--- src/rtl/fft_out_sorter.sv ---
// Reorders bit-reversed 32-point FFT output into natural frequency order.
// Ping-pong storage lets one frame be written while the other streams out.
module fft_out_sorter (
  input  logic        clk,
  input  logic        rst_n,
  input  logic        valid_i,
  input  logic [17:0] X_r,
  input  logic [17:0] X_i,
  input  logic        ready_i,
  output logic        valid_o,
  output logic [17:0] Y_r,
  output logic [17:0] Y_i,
  output logic [4:0]  idx_o,
  output logic        last_o,
  output logic        ovf_o
);

  typedef enum logic [0:0] {IDLE = 1'b0, READ = 1'b1} state_t;

  function automatic logic [4:0] bitrev5(input logic [4:0] a);
    return {a[0], a[1], a[2], a[3], a[4]};
  endfunction

  // Address is {bank, entry}; each entry holds {real, imag}.
  logic [35:0] mem_r [0:63];

  state_t      state_r, state_s;
  logic [4:0]  wr_cnt_r, wr_cnt_s;
  logic [4:0]  rd_cnt_r, rd_cnt_s;
  logic        wr_bank_r, wr_bank_s;
  logic        rd_bank_r, rd_bank_s;
  logic [1:0]  full_r, full_s;
  logic        ovf_s;
  logic        valid_s, last_s;
  logic [4:0]  idx_s;
  logic [17:0] yr_s, yi_s;
  logic        wr_en_s;
  logic        accept_s;

  assign wr_en_s  = valid_i && !full_r[wr_bank_r];
  assign accept_s = valid_o && ready_i;

  // Sample capture into the write bank at the bit-reversed address.
  always_ff @(posedge clk) begin
    if (wr_en_s) begin
      mem_r[{wr_bank_r, bitrev5(wr_cnt_r)}] <= {X_r, X_i};
    end
  end

  // Next-state for write counters, full flags, read FSM and output register.
  always_comb begin
    wr_cnt_s  = wr_cnt_r;
    wr_bank_s = wr_bank_r;
    full_s    = full_r;
    ovf_s     = ovf_o;
    state_s   = state_r;
    rd_cnt_s  = rd_cnt_r;
    rd_bank_s = rd_bank_r;
    valid_s   = valid_o;
    last_s    = last_o;
    idx_s     = idx_o;
    yr_s      = Y_r;
    yi_s      = Y_i;

    if (valid_i && full_r[wr_bank_r]) begin
      ovf_s = 1'b1;
    end else if (valid_i) begin
      wr_cnt_s = wr_cnt_r + 5'd1;
      if (wr_cnt_r == 5'd31) begin
        full_s[wr_bank_r] = 1'b1;
        wr_bank_s         = ~wr_bank_r;
      end else begin
        wr_bank_s = wr_bank_r;
      end
    end else begin
      ovf_s = ovf_o;
    end

    // The writer only completes a non-full bank and the reader only releases a full one,
    // so the set and clear below never collide on the same flag.
    case (state_r)
      IDLE: begin
        if (full_r[rd_bank_r]) begin
          state_s  = READ;
          rd_cnt_s = 5'd0;
        end else begin
          state_s = IDLE;
        end
      end
      READ: begin
        if (accept_s && last_o) begin
          full_s[rd_bank_r] = 1'b0;
          rd_bank_s         = ~rd_bank_r;
          if (full_r[~rd_bank_r]) begin
            {yr_s, yi_s} = mem_r[{~rd_bank_r, 5'd0}];
            idx_s        = 5'd0;
            last_s       = 1'b0;
            valid_s      = 1'b1;
            rd_cnt_s     = 5'd1;
          end else begin
            state_s  = IDLE;
            valid_s  = 1'b0;
            last_s   = 1'b0;
            rd_cnt_s = 5'd0;
          end
        end else if (!valid_o || (ready_i && !last_o)) begin
          {yr_s, yi_s} = mem_r[{rd_bank_r, rd_cnt_r}];
          idx_s        = rd_cnt_r;
          last_s       = (rd_cnt_r == 5'd31);
          valid_s      = 1'b1;
          rd_cnt_s     = rd_cnt_r + 5'd1;
        end else begin
          valid_s = valid_o;
        end
      end
      default: state_s = IDLE;
    endcase
  end

  // State and output registers.
  always_ff @(posedge clk or negedge rst_n) begin
    if (!rst_n) begin
      state_r   <= IDLE;
      wr_cnt_r  <= 5'd0;
      wr_bank_r <= 1'b0;
      rd_cnt_r  <= 5'd0;
      rd_bank_r <= 1'b0;
      full_r    <= 2'b00;
      ovf_o     <= 1'b0;
      valid_o   <= 1'b0;
      last_o    <= 1'b0;
      idx_o     <= 5'd0;
      Y_r       <= 18'd0;
      Y_i       <= 18'd0;
    end else begin
      state_r   <= state_s;
      wr_cnt_r  <= wr_cnt_s;
      wr_bank_r <= wr_bank_s;
      rd_cnt_r  <= rd_cnt_s;
      rd_bank_r <= rd_bank_s;
      full_r    <= full_s;
      ovf_o     <= ovf_s;
      valid_o   <= valid_s;
      last_o    <= last_s;
      idx_o     <= idx_s;
      Y_r       <= yr_s;
      Y_i       <= yi_s;
    end
  end

endmodule

--- config.mk ---
export PLATFORM = asap7
export DESIGN_NAME = fft_out_sorter
export DESIGN_NICKNAME = d
export VERILOG_FILES = /design/src/rtl/fft_out_sorter.sv
export SDC_FILE = /design/constraint.sdc
export NUM_CORES = 2
export LEC_CHECK = 0
export ABC_AREA = 1
export BUFFER_PORTS_ARGS = -buffer_cell BUFx3_ASAP7_75t_R
export CORE_AREA = 1 1 91.8 46.7
export CORNER = TC
export DETAILED_ROUTE_END_ITERATION = 8
export DIE_AREA = 0 0 92.8 47.7
export GPL_TIMING_DRIVEN = 0
export PLACE_DENSITY = 0.64
export RECOVER_POWER = 50
export SYNTH_ARGS = -nofsm -noshare
export SYNTH_HDL_FRONTEND = slang
export SYNTH_SLANG_ARGS = --single-unit
--- constraint.sdc ---
# times in ps, capacitances in fF
create_clock -name clk -period 750 [get_ports clk]
set_input_delay 75 -clock clk [delete_from_list [all_inputs] [get_ports clk]]
set_output_delay 75 -clock clk [all_outputs]
set_load 0.5 [all_outputs]
==> results.yml <==
run_status:
  status: "finished clean"
sta:
  relSlewSlack: 0.0315
  fin_crit_ps: 613
  rsz0062_at_grt: "no"
  timing.setup.tns_ps: 0
  final_hold_viol_count: 0
  hold_ws_ps: 7.34
  fmax_mhz: 1630
  setup_ws_ps: 137
  fin_crit_sh: 0.817
  fin_worst_skew_ps: 22.7
  worstMarginPinSlew_ps: 310
  final-setup-viol-count: 0
  slew_viol_final: 0
logic_synthesis:
  synth_ff_type: "DFFHQNx1"
  syn_inst: 12800
  syn_area_per_cell_um2: 0.129
  ys_seq_area_frac: 0.422
  yosys.cell_types.count: 40
  yosys_register_bits: 2363
  syn-cell-area_um2: 1640
  async_flop_share: 0.0250
  ys_warn_count: 1
floorplanning:
  num_io_pins: 84
  row_count: 168
  core_um2: 4120
  die_w_um: 92.8
  die_area_um2: 4430
  start_util: 0.399
  die_h_um: 47.7
final_layout:
  nets: 13100
  multi_input_comb_area_um2: 807
  fill_cells: 19900
  syn2layout_area_growth_pct: 5.47
  final_common_cell: "DFFHQNx1"
  drive_gt1_frac: 0.225
  layout.cells.non_filler: 13700
  final_cell_mix: "DFFHQNx1 (2304), AO21x1 (1963), NOR2x1 (1727)"
  final-seq-area_um2: 694
  diodes: 0
pwr:
  switching_share: 0.447
  combPwrFrac: 0.508
  powerDensity_nw_per_um2: 12500
  p_total_w: 0.0217
  p_leak_nw: 1550
  peakVddDrop_mv: 6.04
  intPower_w: 0.0120
  p_clk_frac: 0.152
  p_switching_w: 0.00969
  pwr-share-seq: 0.340
route:
  routed_wirelength_um: 91300
  vias_per_cell: 10.7
  route.detailed.drc: 0
  drt_iter0_drc: 4614
  via_count: 147000
  wire_per_inst_um: 6.65
  firstDrtPassIters: 6
  final_antenna_net_count: 0
cts:
  cts_tree: "done"
  path_clk_slew_ps: 18
  clock_sinks: 2363
  cts.path.max_buffers: 3
  numCtsBuffers: 119
  postCtsHoldBufs: 25
  post_cts_resized: 0
  htree_levels: 3
  cts_root_buf: "BUFx24"
  cts_setup_buffers: 0
  clock_latency_ps: 141
place:
  dp_hpwl_um: 66300
  gp_congestion: 0.871
  dp_slack_ps: 189
  dpl.cell_count: 13500
  port_buffers: 71
setup_path:
  crit_required_ps: 857
  worstSetupStartpointType: "register"
  cp-end-kind: "register"
  crit_arrival_ps: 720
  path_class: "reg -> reg"
  path_max_fanout: 10
grt:
  global_route.usage.m2: 0.435
  overflow: 0
  grt_util_m3: 0.381
  grt-busiest-layer: "M2"
  grt_usage: 0.235
  use_m4: 0.260
  grt_pass1_vias: 105000
  grt_pass1_wl_um: 110000
  grt_max_degree: 33
hold_path:
  holdCritPathClass: "in -> reg"
job:
  drv_cap: 0
[cells in the mapped netlist, drive strengths merged, types with 60 or more instances]
cell type,n,area share
AOI211,99,0.011
AND2,138,0.0073
INV,1099,0.029
AOI221,61,0.0076
NOR2,1731,0.093
OA21,1133,0.070
DFFHQN,2304,0.41
AO21,2064,0.11
OAI21,573,0.041
NAND3,153,0.015
BUF,1143,0.056
NAND2,1258,0.068
AOI21,545,0.039
OA22,60,0.0053
AOI22,72,0.0064
[sequential cells by signal, summed over array words and instances (netlist names)]
name and cells:
Y_r 18, Y_i 18, last_o 1, rd_bank_r 1, state_r 1, wr_cnt_r 5
idx_o 5, rd_cnt_r 5, mem_r 2304, full_r 2, ovf_o 1, wr_bank_r 1
valid_o 1
[cells by family after synthesis]
| logic type | Yosys count | share of synthesized area |
|---|---|---|
| buffers and inverters | 2242 | 0.0856 |
| other | 1 | 0.0000266 |
| flip-flops | 2363 | 0.422 |
| AND/OR/NAND/NOR | 3425 | 0.192 |
| XOR/XNOR | 6 | 0.000585 |
| AO/OA/AOI/OAI | 4722 | 0.300 |
[worst max-delay path, stage by stage, from the launching register on]
cell and delay [ps]:
DFFASRHQNx1 56, BUFx3 33, NOR2x2 44, INVx1 118
BUFx2 100, AOI221x1 79, AOI21x1 29, NAND2x1 25
OAI21x1 35, OAI21x1 28, OAI21x1 19
[final cells by class]
cell class / count / area share
plain buffers: 1143 / 0.0525
clock buffers: 181 / 0.0356
clock inverters: 38 / 0.00257
inverters: 1099 / 0.0278
multi-input cells: 8153 / 0.466
flip-flops and latches: 2363 / 0.400
well taps: 591 / 0.00994
tie cells: 59 / 0.00149
repair buffers: 96 / 0.00425
[final timing paths]
kind | to | cells after the start | startpoint | slack (ps)
min | mem_r[36][11] | 3 | X_i[11] | 7
max reg2reg | Y_i[17] | 10 | rd_cnt_r[2] | 137
max | Y_i[17] | 10 | rd_cnt_r[2] | 137
min in group asynchronous | Y_r[8] | 4 | rst_n | 29
max in group asynchronous | idx_o[3] | 5 | rst_n | 570
min reg2reg | idx_o[4] | 1 | idx_o[4] | 57
[power groups by stage]
stage	registers [W]	clock network, W	logic [W]
floorplan	0.00737	0	0.00694
global placement	0.00748	0	0.0102
detailed placement	0.00749	0	0.0102
CTS	0.00735	0.00322	0.0102
global route	0.00741	0.00332	0.0106
finish	0.00736	0.00331	0.0110
[metrics by stage]
step                       util  instance area, um2
after floorplan               -                1650
after global placement    0.406                1670
after detailed placement  0.406                1670
after CTS                 0.422                1740
after global routing      0.421                1730
final                     0.421                1730
[layer usage]
metal,wire length (um),share of wire,vias up
M7,107,0.0012,-
M6,1500,0.016,62
M5,6540,0.072,934
M4,24300,0.27,4195
M3,34500,0.38,20500
M2,24300,0.27,79100
M1,-,-,42100
(Power assumes the default switching activity.)
